### config.mk
export PLATFORM = ihp-sg13g2
export DESIGN_NAME = mac_cluster_seq
export DESIGN_NICKNAME = d
export VERILOG_FILES = /design/src/rtl/mac_cluster_seq_pkg.sv /design/src/rtl/mac_cluster_seq_lane.sv /design/src/rtl/mac_cluster_seq.sv
export SDC_FILE = /design/constraint.sdc
export NUM_CORES = 2
export LEC_CHECK = 0
export ABC_AREA = 1
export BUFFER_PORTS_ARGS = -buffer_cell sg13g2_buf_2
export CAP_MARGIN = 20
export CORE_MARGIN = 20
export CORE_UTILIZATION = 35
export CTS_CLUSTER_DIAMETER = 120
export CTS_CLUSTER_SIZE = 5
export DETAILED_ROUTE_END_ITERATION = 8
export PLACE_DENSITY_LB_ADDON = 0.25
export SLEW_MARGIN = 20
export SYNTH_ARGS = -nofsm -noshare
export SYNTH_HDL_FRONTEND = slang
export SYNTH_HIERARCHICAL = 1
export SYNTH_SLANG_ARGS = --single-unit
### constraint.sdc
create_clock -name clk -period 3.71 [get_ports clk]
set_input_delay 0.371 -clock clk [delete_from_list [all_inputs] [get_ports clk]]
set_output_delay 0.371 -clock clk [all_outputs]
set_load 0.005 [all_outputs]
### src/rtl/mac_cluster_seq_pkg.sv
// Shared types and constants for the MAC cluster: FSM states, mode-bit indices
// and the configuration beat-count helper.
package mac_cluster_seq_pkg;

    localparam int MODE_SIGNED = 0;
    localparam int MODE_MAC    = 1;
    localparam int MODE_SAT    = 2;
    localparam int MODE_DUMP   = 3;

    typedef enum logic [1:0] {
        ST_IDLE = 2'd0,
        ST_LOAD = 2'd1,
        ST_RUN  = 2'd2
    } state_t;

    function automatic int ceil_div(input int num, input int den);
        return (num + den - 1) / den;
    endfunction

endpackage

### src/rtl/mac_cluster_seq_lane.sv
// One MAC lane: operand stage, multiply with sign/zero extension, accumulate
// with wrap or saturate, and a sticky overflow flag.
module mac_cluster_seq_lane
    import mac_cluster_seq_pkg::*;
#(
    parameter int MAC_MIN_WIDTH  = 8,
    parameter int MAC_MULT_WIDTH = 2 * MAC_MIN_WIDTH,
    parameter int MAC_ACC_WIDTH  = 2 * MAC_MULT_WIDTH
) (
    input  logic                     clk,
    input  logic                     rst,
    input  logic                     en,
    input  logic                     load,
    input  logic                     fire,
    input  logic                     commit,
    input  logic                     dump,
    input  logic                     is_signed,
    input  logic                     is_mac,
    input  logic                     is_sat,
    input  logic [MAC_MIN_WIDTH-1:0] a,
    input  logic [MAC_MIN_WIDTH-1:0] b,
    input  logic [MAC_ACC_WIDTH-1:0] init,
    output logic [MAC_ACC_WIDTH-1:0] res,
    output logic                     ovf
);

    localparam int EXT_W = MAC_ACC_WIDTH + 1;

    logic [MAC_MIN_WIDTH-1:0]        a_r;
    logic [MAC_MIN_WIDTH-1:0]        b_r;
    logic [MAC_ACC_WIDTH-1:0]        acc_r;
    logic [MAC_ACC_WIDTH-1:0]        res_r;
    logic                            ovf_r;

    logic signed [MAC_MULT_WIDTH-1:0] prod_sgn_s;
    logic [MAC_MULT_WIDTH-1:0]        prod_uns_s;
    logic [EXT_W-1:0]                 prod_ext_s;
    logic [EXT_W-1:0]                 acc_ext_s;
    logic [EXT_W-1:0]                 sum_s;
    logic [MAC_ACC_WIDTH-1:0]         sat_val_s;
    logic [MAC_ACC_WIDTH-1:0]         mac_res_s;
    logic                             ovf_s;

    // Product, one-bit-wider accumulate, overflow detection and clamp value
    always_comb begin
        prod_sgn_s = MAC_MULT_WIDTH'($signed(a_r)) * MAC_MULT_WIDTH'($signed(b_r));
        prod_uns_s = MAC_MULT_WIDTH'(a_r) * MAC_MULT_WIDTH'(b_r);
        if (is_signed) begin
            prod_ext_s = EXT_W'(prod_sgn_s);
            acc_ext_s  = {acc_r[MAC_ACC_WIDTH-1], acc_r};
        end else begin
            prod_ext_s = EXT_W'(prod_uns_s);
            acc_ext_s  = {1'b0, acc_r};
        end
        sum_s = acc_ext_s + prod_ext_s;
        // The spare top bit disagrees with the sign bit exactly when the signed range is left
        if (is_signed) begin
            ovf_s = sum_s[MAC_ACC_WIDTH] ^ sum_s[MAC_ACC_WIDTH-1];
            if (sum_s[MAC_ACC_WIDTH]) begin
                sat_val_s = {1'b1, {(MAC_ACC_WIDTH-1){1'b0}}};
            end else begin
                sat_val_s = {1'b0, {(MAC_ACC_WIDTH-1){1'b1}}};
            end
        end else begin
            ovf_s     = sum_s[MAC_ACC_WIDTH];
            sat_val_s = {MAC_ACC_WIDTH{1'b1}};
        end
        if (ovf_s && is_sat) begin
            mac_res_s = sat_val_s;
        end else begin
            mac_res_s = sum_s[MAC_ACC_WIDTH-1:0];
        end
    end

    // S1 operand capture and S2 result/accumulator update
    always_ff @(posedge clk) begin
        if (rst) begin
            a_r   <= {MAC_MIN_WIDTH{1'b0}};
            b_r   <= {MAC_MIN_WIDTH{1'b0}};
            acc_r <= {MAC_ACC_WIDTH{1'b0}};
            res_r <= {MAC_ACC_WIDTH{1'b0}};
            ovf_r <= 1'b0;
        end else if (en) begin
            if (load) begin
                a_r <= a;
                b_r <= b;
            end
            if (commit) begin
                acc_r <= init;
                ovf_r <= 1'b0;
            end else if (fire) begin
                if (is_mac) begin
                    res_r <= mac_res_s;
                    if (dump) begin
                        acc_r <= init;
                    end else begin
                        acc_r <= mac_res_s;
                    end
                    if (ovf_s) begin
                        ovf_r <= 1'b1;
                    end
                end else begin
                    res_r <= prod_ext_s[MAC_ACC_WIDTH-1:0];
                end
            end
        end
    end

    assign res = res_r;
    assign ovf = ovf_r;

endmodule

### src/rtl/mac_cluster_seq.sv
// N-lane MAC cluster: serial config loader FSM, operand handshake, shared
// beat/dump counters, and the generated lane array.
module mac_cluster_seq
    import mac_cluster_seq_pkg::*;
#(
    parameter int NUM_LANES      = 4,
    parameter int MAC_MIN_WIDTH  = 8,
    parameter int MAC_MULT_WIDTH = 2 * MAC_MIN_WIDTH,
    parameter int MAC_ACC_WIDTH  = 2 * MAC_MULT_WIDTH,
    parameter int MAC_CONF_WIDTH = 4,
    parameter int DUMP_LEN_WIDTH = 8,
    parameter int CFG_BUS_WIDTH  = 8
) (
    input  logic                                 clk,
    input  logic                                 rst,
    input  logic                                 en,
    input  logic                                 cset,
    input  logic [CFG_BUS_WIDTH-1:0]             cfg,
    input  logic                                 in_valid,
    output logic                                 in_ready,
    input  logic [NUM_LANES*MAC_MIN_WIDTH-1:0]   A,
    input  logic [NUM_LANES*MAC_MIN_WIDTH-1:0]   B,
    output logic [NUM_LANES*MAC_ACC_WIDTH-1:0]   out,
    output logic                                 out_valid,
    output logic                                 out_last,
    output logic [NUM_LANES-1:0]                 ovf,
    output logic                                 cfg_busy,
    output logic                                 configured
);

    localparam int INIT_OFF  = MAC_CONF_WIDTH + DUMP_LEN_WIDTH;
    localparam int INIT_W    = NUM_LANES * MAC_ACC_WIDTH;
    localparam int CW_W      = INIT_OFF + INIT_W;
    localparam int CFG_BEATS = ceil_div(CW_W, CFG_BUS_WIDTH);
    localparam int SHR_W     = (CFG_BEATS - 1) * CFG_BUS_WIDTH;
    localparam int BEAT_W    = $clog2(CFG_BEATS);
    localparam logic [BEAT_W-1:0] LAST_BEAT = BEAT_W'(CFG_BEATS - 1);

    state_t                    state_r;
    logic [SHR_W-1:0]          shadow_r;
    logic [BEAT_W-1:0]         beat_r;
    logic [MAC_CONF_WIDTH-1:0] mode_r;
    logic [DUMP_LEN_WIDTH-1:0] dump_len_r;
    logic [DUMP_LEN_WIDTH-1:0] dump_cnt_r;
    logic [INIT_W-1:0]         init_r;
    logic                      configured_r;
    logic                      cfg_busy_r;
    logic                      s1_valid_r;
    logic                      out_valid_r;
    logic                      out_last_r;

    logic                      in_ready_s;
    logic                      accept_s;
    logic                      commit_s;
    logic                      dump_hit_s;
    logic [SHR_W-1:0]          shadow_shift_s;
    logic [CW_W-1:0]           cw_s;
    logic [INIT_W-1:0]         lane_init_s;

    // Handshake, commit detection, dump decision and the config word as it will be committed
    always_comb begin
        in_ready_s     = en & (state_r == ST_RUN);
        accept_s       = in_valid & in_ready_s;
        commit_s       = en & cset & (state_r == ST_LOAD) & (beat_r == LAST_BEAT);
        shadow_shift_s = {cfg, shadow_r[SHR_W-1:CFG_BUS_WIDTH]};
        // The final beat is still on the bus at commit, so it completes the word from the top
        cw_s           = CW_W'({cfg, shadow_r});
        if (mode_r[MODE_DUMP] && (dump_len_r != {DUMP_LEN_WIDTH{1'b0}})) begin
            dump_hit_s = (dump_cnt_r == (dump_len_r - DUMP_LEN_WIDTH'(1)));
        end else begin
            dump_hit_s = 1'b0;
        end
        if (commit_s) begin
            lane_init_s = cw_s[CW_W-1:INIT_OFF];
        end else begin
            lane_init_s = init_r;
        end
    end

    // Config FSM, shadow shift register, pipeline valid tracking and dump counter
    always_ff @(posedge clk) begin
        if (rst) begin
            state_r      <= ST_IDLE;
            shadow_r     <= {SHR_W{1'b0}};
            beat_r       <= {BEAT_W{1'b0}};
            mode_r       <= {MAC_CONF_WIDTH{1'b0}};
            dump_len_r   <= {DUMP_LEN_WIDTH{1'b0}};
            dump_cnt_r   <= {DUMP_LEN_WIDTH{1'b0}};
            init_r       <= {INIT_W{1'b0}};
            configured_r <= 1'b0;
            cfg_busy_r   <= 1'b0;
            s1_valid_r   <= 1'b0;
            out_valid_r  <= 1'b0;
            out_last_r   <= 1'b0;
        end else if (en) begin
            s1_valid_r  <= accept_s;
            out_valid_r <= s1_valid_r;
            out_last_r  <= s1_valid_r & dump_hit_s;
            if (s1_valid_r && mode_r[MODE_DUMP]) begin
                if (dump_hit_s) begin
                    dump_cnt_r <= {DUMP_LEN_WIDTH{1'b0}};
                end else begin
                    dump_cnt_r <= dump_cnt_r + DUMP_LEN_WIDTH'(1);
                end
            end
            case (state_r)
                ST_IDLE, ST_RUN: begin
                    if (cset) begin
                        shadow_r   <= shadow_shift_s;
                        beat_r     <= BEAT_W'(1);
                        cfg_busy_r <= 1'b1;
                        state_r    <= ST_LOAD;
                    end
                end
                ST_LOAD: begin
                    if (cset && (beat_r == LAST_BEAT)) begin
                        mode_r       <= cw_s[MAC_CONF_WIDTH-1:0];
                        dump_len_r   <= cw_s[MAC_CONF_WIDTH +: DUMP_LEN_WIDTH];
                        init_r       <= cw_s[CW_W-1:INIT_OFF];
                        dump_cnt_r   <= {DUMP_LEN_WIDTH{1'b0}};
                        shadow_r     <= {SHR_W{1'b0}};
                        beat_r       <= {BEAT_W{1'b0}};
                        configured_r <= 1'b1;
                        cfg_busy_r   <= 1'b0;
                        state_r      <= ST_RUN;
                    end else if (cset) begin
                        shadow_r <= shadow_shift_s;
                        beat_r   <= beat_r + BEAT_W'(1);
                    end else begin
                        // Aborted load: partial word is thrown away, old config stays live
                        shadow_r   <= {SHR_W{1'b0}};
                        beat_r     <= {BEAT_W{1'b0}};
                        cfg_busy_r <= 1'b0;
                        if (configured_r) begin
                            state_r <= ST_RUN;
                        end else begin
                            state_r <= ST_IDLE;
                        end
                    end
                end
                default: begin
                    state_r    <= ST_IDLE;
                    beat_r     <= {BEAT_W{1'b0}};
                    cfg_busy_r <= 1'b0;
                end
            endcase
        end else begin
            out_valid_r <= 1'b0;
            out_last_r  <= 1'b0;
        end
    end

    for (genvar i = 0; i < NUM_LANES; i++) begin : g_lane
        mac_cluster_seq_lane #(
            .MAC_MIN_WIDTH (MAC_MIN_WIDTH),
            .MAC_MULT_WIDTH(MAC_MULT_WIDTH),
            .MAC_ACC_WIDTH (MAC_ACC_WIDTH)
        ) u_lane (
            .clk      (clk),
            .rst      (rst),
            .en       (en),
            .load     (accept_s),
            .fire     (s1_valid_r),
            .commit   (commit_s),
            .dump     (dump_hit_s),
            .is_signed(mode_r[MODE_SIGNED]),
            .is_mac   (mode_r[MODE_MAC]),
            .is_sat   (mode_r[MODE_SAT]),
            .a        (A[i*MAC_MIN_WIDTH +: MAC_MIN_WIDTH]),
            .b        (B[i*MAC_MIN_WIDTH +: MAC_MIN_WIDTH]),
            .init     (lane_init_s[i*MAC_ACC_WIDTH +: MAC_ACC_WIDTH]),
            .res      (out[i*MAC_ACC_WIDTH +: MAC_ACC_WIDTH]),
            .ovf      (ovf[i])
        );
    end

    assign in_ready   = in_ready_s;
    assign out_valid  = out_valid_r;
    assign out_last   = out_last_r;
    assign cfg_busy   = cfg_busy_r;
    assign configured = configured_r;

endmodule

# Word-level counts from Yosys, hierarchy flattened

Index checks and enable logic that the tools add are counted.

$add $sub $neg: 7
Multiply operators: 8
Div/mod/pow operators: 0
Magnitude comparators: 0
Eq/ne operators: 6
Shift-type cells: 0
Mux-type cells: 83
Bitwise logic cells: 12
Reduce and logical (&&, ||, !) cells: 29

Operator list:

| operator              | number |
|---|---|
| $mux W32              | 32 |
| $mux W136             | 3 |
| $pmux W136 S2         | 1 |
| $mux W33              | 8 |
| $add A33 B33 Y33      | 4 |
| $mul A8 B8 Y16        | 8 |
| $mux W128             | 1 |
| $mux W8               | 4 |
| $mux W1               | 24 |
| $reduce_and A4 Y1     | 4 |
| $mux W5               | 3 |
| $reduce_and A3 Y1     | 5 |
| $reduce_bool A2 Y1    | 7 |
| $pmux W5 S2           | 1 |
| $add A8 B1 Y8 const B | 1 |
| $eq A8 B8 Y1          | 1 |
| $mux W2               | 4 |
| $reduce_bool A8 Y1    | 1 |
| $sub A8 B1 Y8 const B | 1 |
| $logic_and A1 B1 Y1   | 7 |
| $and A1 B1 Y1         | 6 |
| $add A5 B1 Y5 const B | 1 |
| $eq A5 B5 Y1 const B  | 1 |
| $pmux W2 S2           | 1 |
| 10 further kinds      | 16 |

Register bits after elaboration: 620
Bits in latches: 0
Memory bits (writable): 0
Bits in read-only memories: 0
Bits of input ports: 77
Output and inout port bits: 137
Word-level logic and storage cells: 177
Memories: 0

# Logic depth before layout (Yosys ltp)

Depth in word-level cells: 11
Depth in mapped cells: 63
Mapped depth without buffers: 58

# Modules after synthesis

Netlist, hierarchy kept.

Modules (own cells, without submodules):

| module                                      | times used | cells an instance | area each (sq um) | seq. area each (sq um) |
|---|---|---|---|---|
| mac_cluster_seq_lane (g_lane[0].u_lane ...) | 2          | 1,610             | 18,849.7          | 3,968.1 |
| mac_cluster_seq                             | 1          | 1,519             | 24,846.4          | 14,451.7 |
| mac_cluster_seq_lane (g_lane[1].u_lane)     | 1          | 1,652             | 20,179.6          | 3,968.1 |
| mac_cluster_seq_lane (g_lane[3].u_lane)     | 1          | 1,631             | 19,386.5          | 3,968.1 |

# Worst setup path before layout

Ideal clock, no wire load.

Path kind: register to register
From: register g_lane[3].u_lane.a_r[4]
To: register g_lane[3].u_lane.acc_r[12]
Library setup time: 0.132 ns
Arrival time: 3.961 ns
Data required time: 3.578 ns
Slack: -0.383 ns
Cell stages (with the launch flop): 56
Buffers on the path: 4
Cells stage by stage: dfrbpq_1 > buf_16 > nand2_2 > nor2_2 > inv_4 > nand2_1 > nand2b_1 > nand2_2 > inv_1 > nor2_2 > nor2_2 > nand2b_1 > buf_4 > nand3_1 > inv_1 > nor2_2 > xnor2_1 > nor2_1 > [... 20 more ...] > nand2_2 > nand2_2 > nand2_2 > nand2_2 > nand2_2 > nand2_2 > nand2_2 > nand2_2 > nand2_2 > xnor2_1 > nand2_2 > nand3_1 > buf_8 > buf_16 > nand2_2 > nand3_1 > nand2_2 > a21oi_2

Cells in the longest elaborated chain, start to end: 11
Elaborated cells on any way between the ends: 14
Classes of those cells: 1 x add/sub; 2 x mul; 9 x mux; 1 x bitwise; 1 x reduce/logical

RTL lines:

| item                                     | line                                                   | RTL |
|---|---|---|
| start: declaration                       | mac_cluster_seq_lane.sv:29                             | `logic [MAC_MIN_WIDTH-1:0] a_r;` |
| start signal: assignment                 | mac_cluster_seq_lane.sv:78                             | `a_r <= {MAC_MIN_WIDTH{1'b0}};` |
| $mul A8 B8 Y16, on equally long branches | mac_cluster_seq_lane.sv:47, mac_cluster_seq_lane.sv:46 |  |
| $mux W33 (*)                             | mac_cluster_seq_lane.sv:48                             | `if (is_signed) begin` |
| $add A33 B33 Y33 (*)                     | mac_cluster_seq_lane.sv:55                             | `sum_s = acc_ext_s + prod_ext_s;` |
| $xor A1 B1 Y1                            | mac_cluster_seq_lane.sv:58                             | `ovf_s = sum_s[MAC_ACC_WIDTH] ^ sum_s[MAC_ACC_WIDTH-1];` |
| $mux W1                                  | mac_cluster_seq_lane.sv:57                             | `if (is_signed) begin` |
| $logic_and A1 B1 Y1                      | mac_cluster_seq_lane.sv:68                             | `if (ovf_s && is_sat) begin` |
| $mux W32 (*)                             | mac_cluster_seq_lane.sv:68                             |  |
| $mux W32 (*)                             | mac_cluster_seq_lane.sv:94                             | `if (dump) begin` |
| $mux W32 (*)                             | mac_cluster_seq_lane.sv:92                             | `if (is_mac) begin` |
| $mux W32 (*)                             | mac_cluster_seq_lane.sv:91                             | `end else if (fire) begin` |
| $mux W32 (*)                             | mac_cluster_seq_lane.sv:88                             | `if (commit) begin` |
| end signal: assignment                   | mac_cluster_seq_lane.sv:89                             | `acc_r <= init;` |
| end signal: assignment                   | mac_cluster_seq_lane.sv:95                             | `acc_r <= init;` |
| end signal: assignment                   | mac_cluster_seq_lane.sv:97                             | `acc_r <= mac_res_s;` |
| end: declaration                         | mac_cluster_seq_lane.sv:31                             | `logic [MAC_ACC_WIDTH-1:0] acc_r;` |

Every way passes the cells marked *; elsewhere a longest branch is shown, timed or not. The select of a mux whose other input is x is not followed.
A chain may end at the register's enable or synchronous reset.

# Final worst setup path

From: register g_lane[1].u_lane.a_r[2]
To: register g_lane[1].u_lane.acc_r[24]

Cells in the longest elaborated chain, start to end: 11
Elaborated cells on any way between the ends: 14
Classes of those cells: 1 x add/sub; 2 x mul; 9 x mux; 1 x bitwise; 1 x reduce/logical

RTL lines:

| item                                     | line |
|---|---|
| start: declaration                       | mac_cluster_seq_lane.sv:29 |
| start signal: assignment                 | mac_cluster_seq_lane.sv:78 |
| $mul A8 B8 Y16, on equally long branches | mac_cluster_seq_lane.sv:47, mac_cluster_seq_lane.sv:46 |
| $mux W33 (*)                             | mac_cluster_seq_lane.sv:48 |
| $add A33 B33 Y33 (*)                     | mac_cluster_seq_lane.sv:55 |
| $xor A1 B1 Y1                            | mac_cluster_seq_lane.sv:58 |
| $mux W1                                  | mac_cluster_seq_lane.sv:57 |
| $logic_and A1 B1 Y1                      | mac_cluster_seq_lane.sv:68 |
| $mux W32 (*)                             | mac_cluster_seq_lane.sv:68 |
| $mux W32 (*)                             | mac_cluster_seq_lane.sv:94 |
| $mux W32 (*)                             | mac_cluster_seq_lane.sv:92 |
| $mux W32 (*)                             | mac_cluster_seq_lane.sv:91 |
| $mux W32 (*)                             | mac_cluster_seq_lane.sv:88 |
| end signal: assignment                   | mac_cluster_seq_lane.sv:89 |
| end signal: assignment                   | mac_cluster_seq_lane.sv:95 |
| end signal: assignment                   | mac_cluster_seq_lane.sv:97 |
| end: declaration                         | mac_cluster_seq_lane.sv:31 |

Marked as above.

==> flow_metrics.env <==
export IMPL_status="finished, violations left"
export IMPL_violations="max-fanout violations, negative setup slack"
export IMPL_yosysUniqueCellTypes=38
export IMPL_die_x_um=580
export IMPL_placed_cells=10700
export IMPL_clk_latency_ns=0.43
export IMPL_drt_iter0_markers=2553
export IMPL_first_global_vias=59400
export IMPL_peakVddDrop_v=0.0105
export IMPL_seq_area_frac_synth=0.297
export IMPL_wl_per_cell_um=20.7
export IMPL_synthCells=8022
export IMPL_maxSlewHeadroom=0.799
export IMPL_synth_simple_area_share=0.313
export IMPL_synth_top_cell_area_share=0.297
export IMPL_pre_cts_ws_ns=-1.01
export IMPL_syn_area_per_cell_um2=12.7
export IMPL_drv_fanout=1
export IMPL_synth_compound_area_frac=0.160
export IMPL_powerDensity_mw_per_mm2=146
export IMPL_dpl_hpwl_mm=187
export IMPL_hold_path_depth=3
export IMPL_io_pin_count=214
export IMPL_hold_viol_final=0
export IMPL_cp_common_cell="buf_1"
export IMPL_stdcell_count=11500
export IMPL_hold_buffers=0
export IMPL_grt_max_degree=17
export IMPL_clkSinkCount=619
export IMPL_max_clock_freq_mhz=204
export IMPL_ys_flop_type="dfrbpq_1"
export IMPL_numCtsBuffers=179
export IMPL_rows=142
export IMPL_postLayoutCoreUtil=0.467
export IMPL_synth_comb_area_leader="simple AND/OR/NAND/NOR gates"
export IMPL_gr_usage_all_layers=0.0893
export IMPL_tightest_slew_ns=0.503
export IMPL_drt_wl_total_mm=238
export IMPL_cts_tree="built"
export IMPL_yosysTopAreaCell="dfrbpq_1"
export IMPL_firstDrtPassIters=7
export IMPL_fp_dieH_um=580
export IMPL_gp_congestion=0.490
export IMPL_rsz0062_at_grt="yes"
export IMPL_clkTransAtPathRegs_ns=0.02
export IMPL_layout_common_cells="buf_1, nand2_1, nand2_2, inv_1, tiehi"
export IMPL_fin_ws_ns=-1.18
export IMPL_cp_data_required_time_ns=4.00
export IMPL_cts_root_buf="buf_16"
export IMPL_fin_nets=11600
export IMPL_nWellTaps=0
export IMPL_critical_path_class="flip-flop to flip-flop"
export IMPL_vias_per_cell=5.12
export IMPL_power_leakage_uw=10.4
export IMPL_area_delta_synth_final_pct=32.4
export IMPL_holdPathEnd="shadow_r[128]"
export IMPL_design_core_area_mm2=0.290
export IMPL_crit_cells=54
export IMPL_synth_area_mux_share=0
export IMPL_critical_path_top_delay_family="simple AND/OR/NAND/NOR gates"
export IMPL_worstReg2RegEnd="g_lane[1].u_lane/acc_r[24]"
export IMPL_hold_path_class="input port to flip-flop"
export IMPL_portBuffers=213
export IMPL_rr_worst_depth=54
export IMPL_antenna_left=0
export IMPL_setup_viol=260
export IMPL_htree_levels=5
export IMPL_start_util=0.353
export IMPL_synth_xor_area_frac=0.107
export IMPL_slew_viol_final=0
export IMPL_hold_path_startpoint="cfg[0]"
export IMPL_synthTopCellsByArea="dfrbpq_1, nand2_1, nand2_2"
export IMPL_placed_area_mm2=0.119
export IMPL_yosysWarningCount=7
export IMPL_min_period_ns=4.89
export IMPL_clock_path_buffers=4
export IMPL_vias=59100
export IMPL_synth_seq_cells=619
export IMPL_overflow=0
export IMPL_cp_end_kind="flip-flop"
export IMPL_fin_skew_ns=0.0312
export IMPL_dieArea_mm2=0.337
export IMPL_tns_ns=-245.31
export IMPL_regToRegSetupSlack_ns=-1.18
export IMPL_diodes=0
export IMPL_drcViolationCount=0
export IMPL_grt_pass1_wl_mm=373
export IMPL_worst_setup_path_start_kind="flip-flop"
export IMPL_path_buf_inv=20
export IMPL_fin_crit_sh=1.32
export IMPL_cp_slowest_cell="dfrbpq_2"
export IMPL_drive_gt1_frac=0.182
export IMPL_drv_cap=0
export IMPL_final_cell_area_mm2=0.135
export IMPL_r2r_start="g_lane[1].u_lane/a_r[2]"
export IMPL_synth_area_mm2=0.102
export IMPL_layout_commonest_cell="buf_1"
export IMPL_cp_arrival_ns=5.18
export IMPL_slowest_delay_ns=0.20
export IMPL_cp_max_fo=4
export IMPL_antenna_found_initial=0
[stage by stage]
stage | power, µW | hold slack [ns]
floorplan | 9610 | 0.270
global placement | 9720 | 0.284
detailed placement | 9730 | 0.295
CTS | 19800 | 0.000781
global route | 20200 | 0.00383
finish | 19800 | 0.150
[worst max path at each step]
stage / from / end / slack, ns
after floorplan: g_lane[3].u_lane/a_r[3] / g_lane[3].u_lane/res[23] / -0.36
after global placement: g_lane[3].u_lane/b_r[1] / g_lane[3].u_lane/res[13] / -0.94
after detailed placement: g_lane[1].u_lane/a_r[2] / g_lane[1].u_lane/acc_r[26] / -1.01
after CTS: g_lane[0].u_lane/b_r[7] / g_lane[0].u_lane/acc_r[3] / -0.93
after global routing: g_lane[1].u_lane/b_r[7] / g_lane[1].u_lane/acc_r[24] / -1.61
final: g_lane[1].u_lane/a_r[2] / g_lane[1].u_lane/acc_r[24] / -1.18
[where the power goes]
part           internal [µW]  switching [µW]
clock                   7230            2850
combinational            105             296
sequential              9190            81.4
total                  16500            3230
[kinds of logic after synthesis]
group                     Yosys count
AOI/OAI and AO/OA                1618
DFF                               619
and+or+nand+nor                  3677
buffers and inverters            1350
other                               5
xor gates and xnor gates          753
[Yosys cell counts, types with 8 or more instances]
master / instances
a21o_1: 58
a21oi_1: 678
a21oi_2: 258
a22oi_1: 23
and2_1: 35
buf_1: 169
buf_16: 42
buf_2: 53
buf_4: 44
buf_8: 132
dfrbpq_1: 619
inv_1: 840
inv_2: 53
inv_4: 15
nand2_1: 1213
nand2_2: 760
nand2b_1: 234
nand2b_2: 10
nand3_1: 604
nand3b_1: 14
nand4_1: 14
nor2_1: 502
nor2_2: 45
nor2b_1: 182
nor2b_2: 16
nor3_1: 28
o21ai_1: 596
or2_1: 8
xnor2_1: 559
xor2_1: 194
[sequential cells by signal, summed over array words and instances, names as in the netlist]
signal	count
beat_r	5
configured	1
dump_cnt_r	8
dump_len_r	8
g_lane.u_lane/a_r	32
g_lane.u_lane/acc_r	128
g_lane.u_lane/b_r	32
g_lane.u_lane/ovf	4
g_lane.u_lane/res	128
init_r	128
mode_r	4
out_last	1
out_valid	1
s1_valid_r	1
shadow_r	136
state_r	2
[area by class of cell]
type,count,area [µm²]
tie,619,4490
fill,18000,154000
inverter,908,5140
clock buffer,195,8410
clock inverter,9,56.2
sequential,619,30400
timing repair buffer,3151,26600
multi-input combinational,6048,60100
[worst min-delay path: stages]
cell	delay, ns
buf_2	0.07
nand2_1	0.04
a21oi_1	0.05
[timing repair]
| item | in CTS | in global routing |
|---|---|---|
| setup buffers | 560 | 190 |
| gates resized for setup | 128 | 256 |
| setup endpoints to repair | 260 | 260 |
| pin swaps | 203 | 359 |
[routing by layer]
metal | up-vias | routed length (µm) | track usage
Metal1 | 32400 | - | -
Metal2 | 25700 | 128000 | 0.217
Metal3 | 1087 | 102000 | 0.144
Metal4 | 4 | 7930 | 0.00383
Metal5 | - | 41 | 0
No activity file was read; power rests on OpenSTA's default activity.
